`config.mk`:
```
export PLATFORM = asap7
export DESIGN_NAME = note_sequence_ctrl
export DESIGN_NICKNAME = d
export VERILOG_FILES = /design/src/rtl/note_sequence_ctrl.sv
export SDC_FILE = /design/constraint.sdc
export NUM_CORES = 1
export LEC_CHECK = 0
export BUFFER_PORTS_ARGS = -buffer_cell BUFx2_ASAP7_75t_R
export CAP_MARGIN = 10
export CORE_ASPECT_RATIO = 1.5
export CORE_MARGIN = 3
export CORE_UTILIZATION = 60
export CORNER = TC
export DETAILED_ROUTE_END_ITERATION = 8
export PLACE_DENSITY = 0.79
export SYNTH_ARGS = -nofsm -noshare
export SYNTH_HDL_FRONTEND = slang
export SYNTH_SLANG_ARGS = --single-unit
```
`constraint.sdc`:
```
# times in ps, capacitances in fF
create_clock -name clk -period 980 [get_ports clk]
set_clock_uncertainty 20 [all_clocks]
set_input_delay 196 -clock clk [delete_from_list [all_inputs] [get_ports clk]]
set_output_delay 196 -clock clk [all_outputs]
set_load 5 [all_outputs]
```
`src/rtl/note_sequence_ctrl.sv`:
```
// note_sequence_ctrl
// Sequences the music note detector and turns its raw note_out into a
// melody event stream. On start, and again after every silence, it pulses
// the detector reset. It accepts a note only after the note has been seen
// on several consecutive waveform edges. It measures each note's length in
// waveform edges and queues note and silence events in a small FIFO.
//
// Ports
//   clk, reset          50 MHz clock, asynchronous active-high reset
//   waveform            raw square wave (asynchronous, synchronised here)
//   det_note[2:0]       detector note_out (0=Sa .. 7=high Sa)
//   det_reset           detector reset, high ARM_CYC cycles while arming
//   start, stop         one-cycle capture control pulses
//   busy                high whenever the controller is not idle
//   evt_valid/evt_ready event stream handshake
//   evt_note, evt_silence, evt_dur   head event fields (zero when empty)
//   overflow            sticky; an event was dropped because the FIFO was full
//   state_dbg[2:0]      current controller state, for observation
//
// Handshake: the head event is transferred on every clock edge where
// evt_valid and evt_ready are both high. evt_valid never depends on
// evt_ready. While evt_valid is high and evt_ready is low, the head event
// holds its value.
module note_sequence_ctrl #(
  parameter int STABLE_EDGES = 4,
  parameter int SILENCE_CYC  = 16384,
  parameter int ARM_CYC      = 4,
  parameter int FIFO_DEPTH   = 8,
  parameter int DUR_W        = 16
) (
  input  logic             clk,
  input  logic             reset,
  input  logic             waveform,
  input  logic [2:0]       det_note,
  output logic             det_reset,
  input  logic             start,
  input  logic             stop,
  output logic             busy,
  output logic             evt_valid,
  input  logic             evt_ready,
  output logic [2:0]       evt_note,
  output logic             evt_silence,
  output logic [DUR_W-1:0] evt_dur,
  output logic             overflow,
  output logic [2:0]       state_dbg
);
  localparam int TW = $clog2(SILENCE_CYC + 1);
  localparam int PW = $clog2(STABLE_EDGES + 1);
  localparam int AW = (ARM_CYC > 1) ? $clog2(ARM_CYC) : 1;
  localparam int FW = $clog2(FIFO_DEPTH);
  localparam int EW = 3 + 1 + DUR_W;

  localparam logic [TW-1:0]    TIMEOUT_P = TW'(SILENCE_CYC);
  localparam logic [PW-1:0]    STABLE_P  = PW'(STABLE_EDGES);
  localparam logic [AW-1:0]    ARM_LAST  = AW'(ARM_CYC - 1);
  localparam logic [DUR_W-1:0] STABLE_D  = DUR_W'(STABLE_EDGES);

  typedef enum logic [2:0] {
    S_IDLE   = 3'd0,
    S_ARM    = 3'd1,
    S_LISTEN = 3'd2,
    S_TRACK  = 3'd3,
    S_FLUSH  = 3'd4
  } state_t;

  state_t state, state_n;

  // Waveform synchroniser; wave_prev holds the previous synchronised value.
  logic wave_s1, wave_s2, wave_prev, wave_edge;
  always_ff @(posedge clk or posedge reset) begin
    if (reset) begin
      wave_s1   <= 1'b0;
      wave_s2   <= 1'b0;
      wave_prev <= 1'b0;
    end else begin
      wave_s1   <= waveform;
      wave_s2   <= wave_s1;
      wave_prev <= wave_s2;
    end
  end
  assign wave_edge = wave_s2 ^ wave_prev;

  // Silence timer: cycles since the last edge. It saturates at the timeout
  // value, so timeout stays asserted until the next edge arrives.
  logic [TW-1:0] timer;
  logic          timeout;
  always_ff @(posedge clk or posedge reset) begin
    if (reset)                           timer <= '0;
    else if (wave_edge || state == S_ARM) timer <= '0;
    else if (timer != TIMEOUT_P)         timer <= timer + 1'b1;
  end
  assign timeout = (timer == TIMEOUT_P);

  // Controller registers
  logic [2:0]       cand, cand_n, cur, cur_n;
  logic [PW-1:0]    pc, pc_n;
  logic [DUR_W-1:0] cnt, cnt_n, cnt_inc, dur_sw;
  logic [AW-1:0]    arm_cnt, arm_n;
  logic             push, ovf_clr;
  logic [EW-1:0]    push_data;

  always_ff @(posedge clk or posedge reset) begin
    if (reset) begin
      state   <= S_IDLE;
      cand    <= '0;
      cur     <= '0;
      pc      <= '0;
      cnt     <= '0;
      arm_cnt <= '0;
    end else begin
      state   <= state_n;
      cand    <= cand_n;
      cur     <= cur_n;
      pc      <= pc_n;
      cnt     <= cnt_n;
      arm_cnt <= arm_n;
    end
  end

  assign cnt_inc = (cnt == '1) ? cnt : cnt + 1'b1;
  // A note closed by a switch gets the edges before the new note's qualifying
  // run. Once the count saturates, the true length is unknown, so the
  // duration is reported as all-ones.
  assign dur_sw  = (cnt_inc == '1) ? '1 : cnt_inc - STABLE_D;

  always_comb begin
    state_n   = state;
    cand_n    = cand;
    cur_n     = cur;
    pc_n      = pc;
    cnt_n     = cnt;
    arm_n     = arm_cnt;
    push      = 1'b0;
    push_data = '0;
    ovf_clr   = 1'b0;
    case (state)
      S_IDLE: begin
        if (start) begin
          state_n = S_ARM;
          arm_n   = '0;
          ovf_clr = 1'b1;
        end
      end
      S_ARM: begin
        cand_n = '0;
        pc_n   = '0;
        cnt_n  = '0;
        if (stop)                     state_n = S_IDLE;
        else if (arm_cnt == ARM_LAST) state_n = S_LISTEN;
        else                          arm_n   = arm_cnt + 1'b1;
      end
      S_LISTEN: begin
        if (stop) begin
          state_n = S_IDLE;
        end else if (wave_edge) begin
          if (det_note == cand) begin
            pc_n = pc + 1'b1;
          end else begin
            cand_n = det_note;
            pc_n   = PW'(1);
          end
          if (pc_n == STABLE_P) begin
            state_n = S_TRACK;
            cur_n   = cand_n;
            cnt_n   = STABLE_D;
            pc_n    = '0;
          end
        end else if (timeout) begin
          cand_n = '0;
          pc_n   = '0;
        end
      end
      S_TRACK: begin
        if (stop) begin
          push      = 1'b1;
          push_data = {cur, 1'b0, cnt};
          state_n   = S_IDLE;
        end else if (timeout) begin
          push      = 1'b1;
          push_data = {cur, 1'b0, cnt};
          state_n   = S_FLUSH;
        end else if (wave_edge) begin
          cnt_n = cnt_inc;
          // pc counts the current run of a note that differs from cur;
          // any return to cur abandons that run.
          if (det_note == cur) begin
            pc_n = '0;
          end else if (det_note == cand && pc != '0) begin
            pc_n = pc + 1'b1;
          end else begin
            cand_n = det_note;
            pc_n   = PW'(1);
          end
          if (pc_n == STABLE_P) begin
            push      = 1'b1;
            push_data = {cur, 1'b0, dur_sw};
            cur_n     = cand_n;
            cnt_n     = STABLE_D;
            pc_n      = '0;
          end
        end
      end
      S_FLUSH: begin
        if (stop) begin
          state_n = S_IDLE;
        end else begin
          push      = 1'b1;
          push_data = {3'd0, 1'b1, {DUR_W{1'b0}}};
          state_n   = S_ARM;
          arm_n     = '0;
        end
      end
      default: state_n = S_IDLE;
    endcase
  end

  // Event FIFO: first-word-fall-through. The pointers carry one extra wrap
  // bit so the FIFO can tell full from empty.
  logic [EW-1:0] mem [FIFO_DEPTH];
  logic [FW:0]   wr_ptr, rd_ptr;
  logic          empty, full, pop, wr_en;
  logic [EW-1:0] head;

  assign empty = (wr_ptr == rd_ptr);
  assign full  = (wr_ptr[FW] != rd_ptr[FW]) && (wr_ptr[FW-1:0] == rd_ptr[FW-1:0]);
  assign pop   = !empty && evt_ready;
  // A pop in the same cycle frees the slot, so a push into a full FIFO
  // still succeeds when the consumer is reading.
  assign wr_en = push && (!full || pop);

  always_ff @(posedge clk) begin
    if (wr_en) mem[wr_ptr[FW-1:0]] <= push_data;
  end

  always_ff @(posedge clk or posedge reset) begin
    if (reset) begin
      wr_ptr   <= '0;
      rd_ptr   <= '0;
      overflow <= 1'b0;
    end else begin
      if (wr_en) wr_ptr <= wr_ptr + 1'b1;
      if (pop)   rd_ptr <= rd_ptr + 1'b1;
      if (ovf_clr)              overflow <= 1'b0;
      else if (push && !wr_en)  overflow <= 1'b1;
    end
  end

  assign head      = mem[rd_ptr[FW-1:0]];
  assign evt_valid = !empty;
  // Head fields read as zero while the FIFO is empty, so the outputs are
  // all zero after reset, even though the storage itself is never cleared.
  assign {evt_note, evt_silence, evt_dur} = evt_valid ? head : '0;

  assign det_reset = (state == S_ARM);
  assign busy      = (state != S_IDLE);
  assign state_dbg = state;

endmodule
```
After elaboration in Yosys (flattened, before gate mapping)
Memory sizes are Yosys's and may differ from the RTL's.
Index checks and enable logic that the tools add are counted.
Storage, ports and cells
  bits in registers: 57
  memory bits (writable): 160
  input port bits: 9
  output and inout bits: 27
  logic and storage cells: 159
  memories: 1
Memory list
  mem: depth 8, bits a word 20, read ports 1, clocked after memory_dff 0, wr ports 1, line 219  | logic [EW-1:0] mem [FIFO_DEPTH];
Operators by class
  add/subtract/negate cells: 7
  equal/unequal tests: 32
  mux-type cells: 82
  bitwise gates (word level): 1
  reductions and logical operators: 23
Operators by type and width (number)
  16-bit 2-to-1 mux: 9
  3-bit 2-to-1 mux: 41
  20-bit 2-to-1 mux: 5
  16-bit one-hot mux with 3 select lines: 1
  20-bit one-hot mux with 2 select lines: 1
  16-bit == test, second input constant: 2
  15-bit 2-to-1 mux: 2
  2-bit inequality test, second input constant: 11
  3-bit one-hot mux with 3 select lines: 2
  17-bit 2-to-1 mux: 1
  16-bit by 1-bit adder with 16-bit output, second input constant: 1
  16-bit by 3-bit subtractor with 16-bit output, second input constant: 1
  15-bit by 1-bit adder with 15-bit output, second input constant: 1
  15-bit == test, second input constant: 1
  15-bit inequality test, second input constant: 1
  3-bit one-hot mux with 5 select lines: 1
  1-bit 2-to-1 mux: 12
  3-bit inequality test, second input constant: 4
  3-bit nonzero test: 4
  5-bit AND reduction: 2
  3-bit == test: 3
  3-bit == test, second input constant: 3
  4-bit by 1-bit adder with 4-bit output, second input constant: 2
  2-bit 2-to-1 mux: 4
  other kinds (20): 30

Depth between registers and ports, before layout
Gate-level depths: netlist of run 1.
  depth in word-level cells: 19
  gate-level depth with buffers: 11
  gate-level depth less buffers: 8

Worst setup path before layout of run 1
No wires, ideal clock.
  path kind: input -> register
  start point: input det_note[0]
  end point: memory mem[5][9] in the netlist's numbering
  data arrival time: 525.3 ps
  data required time: 940.0 ps
  setup slack: 414.6 ps
  stages on the path: 11
  buffers on the path: 3
  path through: XOR2x2 > AND5x2 > AND3x1 > BUFx6f > OAI21x1 > AO21x1 > OR4x1 > BUFx3 > BUFx3 > NAND2x1 > OA21x2
On the way
  cells in the longest elaborated chain, start to end: 17
RTL lines
  start, declared: line 34  | input logic [2:0] det_note,
  3-bit == test: line 188  | end else if (det_note == cand && pc != '0) begin
  1-bit logical AND: line 188
  3-bit 2-to-1 mux: line 188
  3-bit 2-to-1 mux (*): line 186  | if (det_note == cur) begin
  3-bit 2-to-1 mux (*): line 182  | end else if (wave_edge) begin
  3-bit 2-to-1 mux (*): line 178  | end else if (timeout) begin
  3-bit 2-to-1 mux (*): line 174  | if (stop) begin
  3-bit 2-to-1 mux (*): line 136  | case (state)
  3-bit == test (*): line 194  | if (pc_n == STABLE_P) begin
  1-bit 2-to-1 mux: line 194
  1-bit 2-to-1 mux: line 182
  1-bit 2-to-1 mux: line 178
  1-bit 2-to-1 mux: line 174
  1-bit one-hot mux with 2 select lines: line 136
  1-bit logical AND: line 229  | assign wr_en = push && (!full || pop);
  1-bit 2-to-1 mux: line 232  | if (wr_en) mem[wr_ptr[FW-1:0]] <= push_data;
  1-bit 2-to-1 mux (implied by the code): line 232
  end, declared: line 219
Mark *: on every way between the ends. The rest lies on a longest branch, timed or not. The select of a mux whose other input is x is not followed.

Worst setup path in the final report of run 1
  start point: register rd_ptr[0]
  end point: output evt_note[2]
On the way
  cells in the longest elaborated chain, start to end: 2
RTL lines
  start, declared: line 220  | logic [FW:0] wr_ptr, rd_ptr;
  start signal, assigned: line 242  | if (pop) rd_ptr <= rd_ptr + 1'b1;
  memory read 8 x 20 bit / 4-bit == test (equally long branches)
  20-bit 2-to-1 mux (*): line 252  | assign {evt_note, evt_silence, evt_dur} = evt_valid ? head : '0;
  end, declared: line 41  | output logic [2:0] evt_note,
Mark *: on every way between the ends. The rest lies on a longest branch, timed or not.

==> results.md, run 1 <==
* Status: completed
* CP Max Fanout at between 50 and 60
* Hold buffer count at CTS at 0
* Worst EP arrival at 517 ps
* Synth Instances at approximately 1,300
* Nets at around 1,300
* Kind of critical path: flip-flop to output port
* Post-CTS Resized at 0
* Slew margin rel. at 22.0%
* Largest net degree at the start of global routing at 94
* Commonest non-fill, non-tap cells in the layout: 160 x DFFHQNx1, 150 x NAND2x1, 139 x AO21x1, 129 x INVx1, 88 x OA211x2
* CTS Sinks at about 220
* Final ANT Viol Nets at 0
* Main synth FF type: DFFHQNx1
* CP Data Required Time at 764 ps
* IO Pins at 36
* Post-layout min period at roughly 730 ps
* Syn-to-layout area delta at 4.99%
* GRT Total Usage at 7.40%
* FF+latch count, synth at about 220
* Clock root buffer: BUFx4
* Die height at ~26 um
* Residual DRC at 0
* Site Rows at 74
* Asr flop ratio synth at 26.3%
* Post-Synthesis Cell Area at between 150 and 200 um^2
* Syn Area/Cell at around 0.13 um^2
* Max Slew Vio Count at 0
* Fin crit share at between 70% and 80%
* DPL Wire Length at between 2000 and 2500 um
* Setup Buffers After CTS at 0
* Gpl congestion at 0.545
* Startpoint Class: flip-flop
* Worst IR drop on VDD at roughly 0.0026 V
* Post-synthesis sequential area ratio at around two fifths
* Core area at ~270 um^2
* Routed WL at approximately 3300 um
* Drt first pass iters at 4
* PD cells at around 7000 mW/mm^2
* Pwr Total at 1.22 mW
* Yosys warning count at 1
* Worst setup EP type: output port
* Slowest Stage Delay on Critical Path at ~110 ps
* CP top delay family: buffers and inverters
* Hold Slack at roughly 27 ps
* Slowest-stage cell, CP: INVx1
* GRT overflow at 0
* Clk slew on worst S/H paths at 16 ps
* Inserted Diodes at 0
* Pleak at 140 nW
* IO Port Bufs at 35
* Hold Crit Class: flip-flop to flip-flop
* Vias in the first global route at 10,116
* H-tree depth at 1
* Die Area at 516 um^2
* DR WL/cell at 2.22 um
* Critical path cell sequence: BUFx3, INVx1, OA211x2, AO21x1, OA211x2, BUFx2
* Vias per Instance at ~7.5
* Netlist cell types at 43
* CTS Buffer Depth at 3
* Via count at between 10,000 and 15,000
* RSZ-0062 raised after global routing: false
* Final setup TNS at 0 ps
* Die width at 19.6 um
* Max Cap Viol at 0
* Hold Fails Final Rpt at 0
* CP most frequent cell: OA211x2
* F_max at around 1.4 GHz
* Final setup fails at 0
* Share of layout cells above drive strength 1 at between 20% and 30%
* Initial Util at 61.5%
* First-pass GRT wire length at approximately 5200 um
* Commonest non-fill, non-tap cell in the layout: DFFHQNx1
* Total CTS buffers at 24
* Critical path buffer and inverter count at 3
* Worst slew pin tran at about 250 ps
* CTS tree: done
* Clock insertion delay at the later pin of the skew report at around 98 ps
* DRT iter0 DRCs at roughly 240
[registers in the layout (all words and copies together), names as in the netlist]
register / count
arm_cnt: 2
cand: 3
cnt: 16
cur: 3
mem: 160
overflow: 1
pc: 3
rd_ptr: 4
state_dbg: 3
timer: 15
wave_prev: 1
wave_s1: 1
wave_s2: 1
wr_ptr: 4
[cells in the mapped netlist, drive strengths merged, types with 25 or more instances]
library cell / n / area share, %
BUF: 90 / 4.3
NOR2: 77 / 4.1
NAND2: 152 / 8.1
AND2: 39 / 2.1
OA211: 88 / 6.2
DFFASRHQN: 57 / 13
INV: 130 / 3.4
OA21: 79 / 4.9
DFFHQN: 160 / 28
AO21: 139 / 7.3
OR3: 44 / 2.3
OAI22: 25 / 2.2
AND3: 55 / 2.9
[final cells by class]
class,instances,area (um^2)
fill,1469,95.6
multi-input combinational,838,84.8
sequential,217,68.3
inverter,130,5.72
clock buffer,40,5.38
tap,148,4.32
timing repair buffer,41,3.13
tie,57,2.49
clock inverter,1,0.0437
[logic make-up after synthesis]
family,Yosys count,share of synthesized area (%)
XOR/XNOR,31,3.00
adder cells (fa/ha/maj),1,0.0791
buffers and inverters,220,7.69
AND/OR/NAND/NOR,411,22.5
flip-flops,217,41.2
other,1,0.0264
AO/OA/AOI/OAI,395,25.6
[report_power, final]
group	total (mW)	internal [mW]	switching (mW)	leakage (nW)
combinational	0.585	0.284	0.301	88.8
sequential	0.450	0.382	0.0686	44.4
clock	0.186	0.0986	0.0877	6.86
[per-stage QoR]
| step | worst slack [ps] | std cells | instance area [um^2] | util [%] |
|---|---|---|---|---|
| final | 247 | 1472 | 174 | 64.6 |
| after global routing | 224 | 1472 | 174 | 64.6 |
| after CTS | 241 | 1472 | 174 | 64.6 |
| after detailed placement | 262 | 1431 | 169 | 62.6 |
| after global placement | 271 | 1431 | 169 | 62.6 |
| after floorplan | 415 | 1332 | 168 | - |
[worst register-to-register path, delay by kind of cell, from the launching register on]
family / cells / stage delay, ps
flops: 1 / 97
buf+inv: 2 / 107
simple gates: 3 / 176
compound gates: 3 / 199
[final timing paths]
kind                                          start                      to  slack, ps  cells past startpoint
max                           rd_ptr[0]$_DFFE_PP0P_             evt_note[2]        247                      6
min                               wave_s1$_DFF_PP0_       wave_s2$_DFF_PP0_         27                      1
max reg2reg                state_dbg[0]$_DFFE_PP0P_     mem[4][7]$_DFFE_PP_        365                      8
min reg2reg                       wave_s1$_DFF_PP0_       wave_s2$_DFF_PP0_         27                      1
max in group asynchronous                     reset       wave_s2$_DFF_PP0_        750                      2
min in group asynchronous                     reset  arm_cnt[0]$_DFFE_PP0P_        138                      2
[layer usage]
| layer | wire [um] | vias to the layer above | track usage (%) |
|---|---|---|---|
| M3 | 1830 | 511 | 17.4 |
| M2 | 1110 | 6170 | 15.0 |
| M7 | 0 | - | 0 |
| M6 | 0 | 0 | 0 |
| M1 | - | 4352 | - |
| M5 | 51 | 0 | 1.20 |
| M4 | 274 | 46 | 1.69 |
Note: power is estimated with default switching activity, not from simulation.
==> inputs of run 2 (changes only) <==
--- a/config.mk
+++ b/config.mk
@@ -9,10 +9,10 @@
 export CAP_MARGIN = 10
 export CORE_ASPECT_RATIO = 1.5
 export CORE_MARGIN = 3
-export CORE_UTILIZATION = 60
+export CORE_UTILIZATION = 56
 export CORNER = TC
 export DETAILED_ROUTE_END_ITERATION = 8
-export PLACE_DENSITY = 0.79
+export PLACE_DENSITY = 0.78
 export SYNTH_ARGS = -nofsm -noshare
 export SYNTH_HDL_FRONTEND = slang
 export SYNTH_SLANG_ARGS = --single-unit
==> constraint.sdc (replaced) <==
# times in ps, capacitances in fF
create_clock -name clk -period 620 [get_ports clk]
set_clock_uncertainty 20 [all_clocks]
set_input_delay 124 -clock clk [delete_from_list [all_inputs] [get_ports clk]]
set_output_delay 124 -clock clk [all_outputs]
set_load 5 [all_outputs]
==> results.md, run 2 (synthesized netlist as in run 1, its figures left out) <==
* Fin crit share at 95.6%
* Post-layout min period at between 500 and 600 ps
* Pleak at ~140 nW
* H-tree depth at 1
* Syn-to-layout area delta at 5.80%
* Final ANT Viol Nets at 0
* Largest register FFs at 160
* Hold Crit Class: input pin to flip-flop
* Vias in the first global route at 10,102
* First-pass GRT wire length at approximately 5100 um
* Final setup TNS at 0 ps
* IO Port Bufs at 35
* Gpl congestion at about 0.54
* CTS tree: done
* Core area at 291 um^2
* Setup Buffers After CTS at 0
* Largest net degree at the start of global routing at 93
* Worst slew pin tran at approximately 250 ps
* Kind of critical path: flip-flop to output port
* DPL Wire Length at 2270 um
* IO Pins at 36
* CP most frequent cell: OA211x2
* Critical path buffer and inverter count at 2
* Total CTS buffers at 25
* Status: completed
* M2 wire length at between 1000 and 1500 um
* Hold Slack at about 22 ps
* Cell Area, Placed at around 170 um^2
* Initial Util at around 57%
* Worst setup EP type: output port
* Worst IR drop on VDD at 0.00380 V
* Slowest Stage Delay on Critical Path at about 85 ps
* F_max at around 1.7 GHz
* Slowest-stage cell, CP: BUFx3
* Worst EP arrival at about 450 ps
* Nets at ~1,300
* Clk slew on worst S/H paths at about 17 ps
* PD cells at 11,100 mW/mm^2
* Site Rows at a little under 80
* CP Max Fanout at roughly 70
* Drt first pass iters at 4
* Number of fillers in the final layout at around 1,500
* Post-CTS Resized at 0
* Sequential cell area at 68.3 um^2
* Max Cap Viol at 0
* Inserted Diodes at 0
* Design area at roughly 180 um^2
* CP top delay family: buffers and inverters
* Final setup fails at 0
* Share of layout cells above drive strength 1 at ~27%
* Dpl ws at 54.5 ps
* DRT iter0 DRCs at around 220
* Startpoint Class: flip-flop
* Clock insertion delay at the later pin of the skew report at between 90 and 100 ps
* Residual DRC at 0
* CP Data Required Time at about 480 ps
* CTS Buffer Depth at 3
* CTS Sinks at 217
* Die Area at between 500 and 600 um^2
* Via count at 11,229
* Routed wl M3 at ~1800 um
* GRT overflow at 0
* Final WS setup at around 27 ps
* Slew margin rel. at 22.9%
* Die height at around 27 um
* Max Slew Vio Count at 0
* Commonest non-fill, non-tap cells in the layout: 160 x DFFHQNx1, 150 x NAND2x1, 139 x AO21x1, 129 x INVx1, 88 x OA211x2
* Clock root buffer: BUFx4
* M4 wire length at between 200 and 300 um
* Critical path cell sequence: BUFx3, NAND2x1, OA211x2, OR3x1, OA211x2, BUFx2
* GRT Total Usage at under 10%
* DR WL/cell at roughly 2.2 um
* Vias per Instance at between 7 and 8
* Die width at around 20 um
* Routed WL at 3280 um
* Commonest non-fill, non-tap cell in the layout: DFFHQNx1
* RSZ-0062 raised after global routing: false
* Multi-input logic area at between 80 and 90 um^2
* Hold Fails Final Rpt at 0
[run 2: cell types whose count changed in the layout (fill, tap and decap cells not counted)]
cell / delta
BUFx3: +7
BUFx4f: +2
BUFx10: +1
BUFx2: -1
INVx3: +1
INVx6: +1
[run 2: through the flow]
step	util, %	power, mW	instances
floorplan	-	1.53	1332
global placement	58.3	1.65	1444
detailed placement	58.3	1.65	1444
CTS	60.3	1.96	1488
global route	60.4	2.02	1489
finish	60.4	1.95	1489
[run 2: per-layer routing]
metal  GRT usage (%)  part of all wire [%]
M5              1.04                   1.5
M2              14.7                    35
M3              16.0                    54
M6                 0                     0
M4              1.56                   9.1
M7                 0                     0
[run 2: what timing repair did]
item                                    CTS  global route
hold endpoints to repair                  0             1
hold buffers                              0             1
endpoints found under the setup margin    0             0
[run 2: cell type report]
| cell class | instances | area share, % |
|---|---|---|
| sequential | 217 | 38.9 |
| inverter | 130 | 3.26 |
| tie | 57 | 1.42 |
| clock inverter | 3 | 0.133 |
| multi-input combinational | 838 | 48.3 |
| timing repair buffer | 49 | 2.18 |
| clock buffer | 41 | 3.23 |
| tap | 154 | 2.56 |
[run 2: worst reg2reg max path: stages (launching register included)]
cell and delay, ps:
DFFASRHQNx1 80, AND4x1 40, AND5x1 49, AO21x1 58
OAI21x1 54, AO21x1 52, OR4x2 90, INVx2 55
OA21x2 35
[run 2: path summary, 6_finish.rpt]
kind / from / endpoint / slack (ps) / cells after the start
min in group asynchronous: reset / timer[4]$_DFFE_PP0P_ / 66 / 2
worst max-delay path: rd_ptr[0]$_DFFE_PP0P_ / evt_dur[13] / 27 / 6
worst min-delay path: waveform / wave_s1$_DFF_PP0_ / 22 / 2
worst min register to register: wave_s1$_DFF_PP0_ / wave_s2$_DFF_PP0_ / 29 / 1
worst max register to register: timer[0]$_DFFE_PP0P_ / mem[3][8]$_DFFE_PP_ / 74 / 8
max in group asynchronous: reset / wr_ptr[1]$_DFFE_PP0P_ / 466 / 2
[run 2: where the power goes]
group          switching [mW]  leakage [nW]  total [mW]  internal (mW)
clock network           0.146          7.54       0.313          0.167
registers               0.106          44.4       0.709          0.603
logic                   0.479          90.2       0.931          0.452
total                   0.730           142        1.95           1.22
==> inputs of run 3 (changes only) <==
--- a/config.mk
+++ b/config.mk
@@ -5,13 +5,14 @@
 export SDC_FILE = /design/constraint.sdc
 export NUM_CORES = 1
 export LEC_CHECK = 0
-export BUFFER_PORTS_ARGS = -buffer_cell BUFx2_ASAP7_75t_R
+export BUFFER_PORTS_ARGS = -buffer_cell BUFx4_ASAP7_75t_R
 export CAP_MARGIN = 10
 export CORE_ASPECT_RATIO = 1.5
 export CORE_MARGIN = 3
 export CORE_UTILIZATION = 56
 export CORNER = TC
 export DETAILED_ROUTE_END_ITERATION = 8
+export HOLD_SLACK_MARGIN = 12.0
 export PLACE_DENSITY = 0.78
 export SYNTH_ARGS = -nofsm -noshare
 export SYNTH_HDL_FRONTEND = slang
==> results.md, run 3 (synthesized netlist as in run 1, its figures left out) <==
* Status: completed
* CP Data Required Time at roughly 480 ps
* CTS tree: done
* Total CTS buffers at 25
* Max Cap Viol at 0
* PD cells at ~11,000 mW/mm^2
* Clock insertion delay at the later pin of the skew report at slightly below 100 ps
* Hold Crit Class: flip-flop to flip-flop
* Kind of critical path: flip-flop to output port
* Routed wl M3 at 1790 um
* Inserted Diodes at 0
* CP startpoint: rd_ptr[0]$_DFFE_PP0P_
* Vias in the first global route at approximately 10,000
* Drt first pass iters at 4
* H-tree depth at 1
* Largest net degree at the start of global routing at 110
* M4 wire length at 293 um
* Site Rows at just under 80
* Worst slew pin tran at approximately 250 ps
* Syn-to-layout area delta at 6.16%
* Post-layout min period at between 500 and 600 ps
* Beginning of the worst hold path: wave_s1$_DFF_PP0_
* Residual DRC at 0
* Routed WL at ~3300 um
* DRT iter0 DRCs at about 220
* Clk pwr share at 15.1%
* Commonest non-fill, non-tap cells in the layout: 160 x DFFHQNx1, 150 x NAND2x1, 139 x AO21x1, 131 x INVx1, 88 x OA211x2
* Initial Util at a little under three fifths
* IO Port Bufs at 35
* Gpl congestion at between 0.5 and 0.6
* Worst IR drop on VDD at slightly above 0.004 V
* GRT Total Usage at roughly 7%
* M2 wire length at ~1100 um
* Worst EP arrival at 436 ps
* Clock root buffer: BUFx4
* Die width at ~20 um
* Worst r2r src: timer[0]$_DFFE_PP0P_
* Internal power at approximately 1.2 mW
* Commonest non-fill, non-tap cell in the layout: DFFHQNx1
* Via count at between 10,000 and 15,000
* F_max at 1.73 GHz
* CP Max Fanout at between 100 and 150
* Hold Fails Final Rpt at 0
* CTS Buffer Depth at 3
* DR WL/cell at 2.21 um
* Slew margin rel. at around 22%
* Fin crit share at between 90% and 100%
* Part of the power in combinational logic at approximately half
* Final setup TNS at 0 ps
* RSZ-0062 raised after global routing: false
* Switching share of power at roughly 37%
* Setup Buffers After CTS at 0
* First-pass GRT wire length at around 5200 um
* Sw Pwr at slightly above 0.7 mW
* Pwr Total at about 2.0 mW
* Share of layout cells above drive strength 1 at 26.5%
* Largest register FFs at between 150 and 200
* Worst setup EP type: output port
* Nets at 1,326
* Number of fillers in the final layout at 1,566
* Final setup fails at 0
* CTS Sinks at around 220
* Max Slew Vio Count at 0
* Core area at about 290 um^2
* Sequential Power Share at approximately 36%
* Vias per Instance at approximately 7.6
* Final ANT Viol Nets at 0
* Startpoint Class: flip-flop
* DPL Wire Length at 2270 um
* GRT overflow at 0
* Die Area at 543 um^2
* Pleak at approximately 140 nW
* Post-CTS Resized at 0
* Clk slew on worst S/H paths at roughly 16 ps
* IO Pins at 36
* Die height at approximately 27 um
run 3: layout make-up:
cell class	instances	area [um^2]	share of cell area [%]
Clock buffer	37	5.28	3.00
Clock inverter	4	0.233	0.132
Inverter	130	5.72	3.25
Multi-Input combinational cell	838	84.8	48.2
Sequential cell	217	68.3	38.8
Tap cell	154	4.49	2.55
Tie cell	57	2.49	1.42
Timing Repair Buffer	48	4.81	2.73
run 3: worst max-delay path: stages (launching register included):
cell and delay, ps:
DFFASRHQNx1 69, BUFx6f 64, NAND2x1 19, OA211x2 45, OR3x1 30, OA211x2 39, BUFx4 34
run 3: path summary, 6_finish.rpt:
kind / to / slack (ps) / cells after the start
min in group asynchronous: timer[3]$_DFFE_PP0P_ / 75 / 2
max in group asynchronous: cur[1]$_DFFE_PP0P_ / 456 / 2
hold / removal: wave_s2$_DFF_PP0_ / 30 / 1
setup / recovery: evt_note[2] / 40 / 6
hold reg to reg: wave_s2$_DFF_PP0_ / 30 / 1
setup reg to reg: mem[3][8]$_DFFE_PP_ / 77 / 8
run 3: power groups by stage:
stage	Sequential (mW)	Clock, mW	Combinational (mW)
2_1_floorplan	0.700	0	0.830
3_3_place_gp	0.719	0	0.961
3_5_place_dp	0.721	0	0.969
4_1_cts	0.709	0.301	0.972
5_1_grt	0.716	0.314	1.01
6_report	0.709	0.299	0.966
run 3: what timing repair did:
item,CTS,global route
hold endpoints to repair,1,0
hold buffers,1,0
endpoints found under the setup margin,0,0
run 3: per-stage QoR:
| step | instances | instance area (um^2) | hold WS, ps | setup slack, ps | util, % |
|---|---|---|---|---|---|
| 2_1_floorplan | 1332 | 168 | 26.6 | 127 | - |
| 3_3_place_gp | 1443 | 170 | 29.0 | 58.0 | 58.6 |
| 3_5_place_dp | 1443 | 170 | 30.5 | 51.2 | 58.6 |
| 4_1_cts | 1485 | 176 | 27.0 | 43.1 | 60.6 |
| 5_1_grt | 1485 | 176 | 23.2 | 23.3 | 60.6 |
| 6_report | 1485 | 176 | 30.3 | 40.4 | 60.6 |
run 3: routing by layer:
metal | vias up | part of all wire [%] | GRT usage (%)
M3 | 556 | 54 | 16.2
M5 | 0 | 1.9 | 1.29
M7 | - | 0 | 0
M4 | 55 | 8.9 | 1.40
M2 | 6370 | 35 | 14.5
M1 | 4367 | - | -
M6 | 0 | 0 | 0
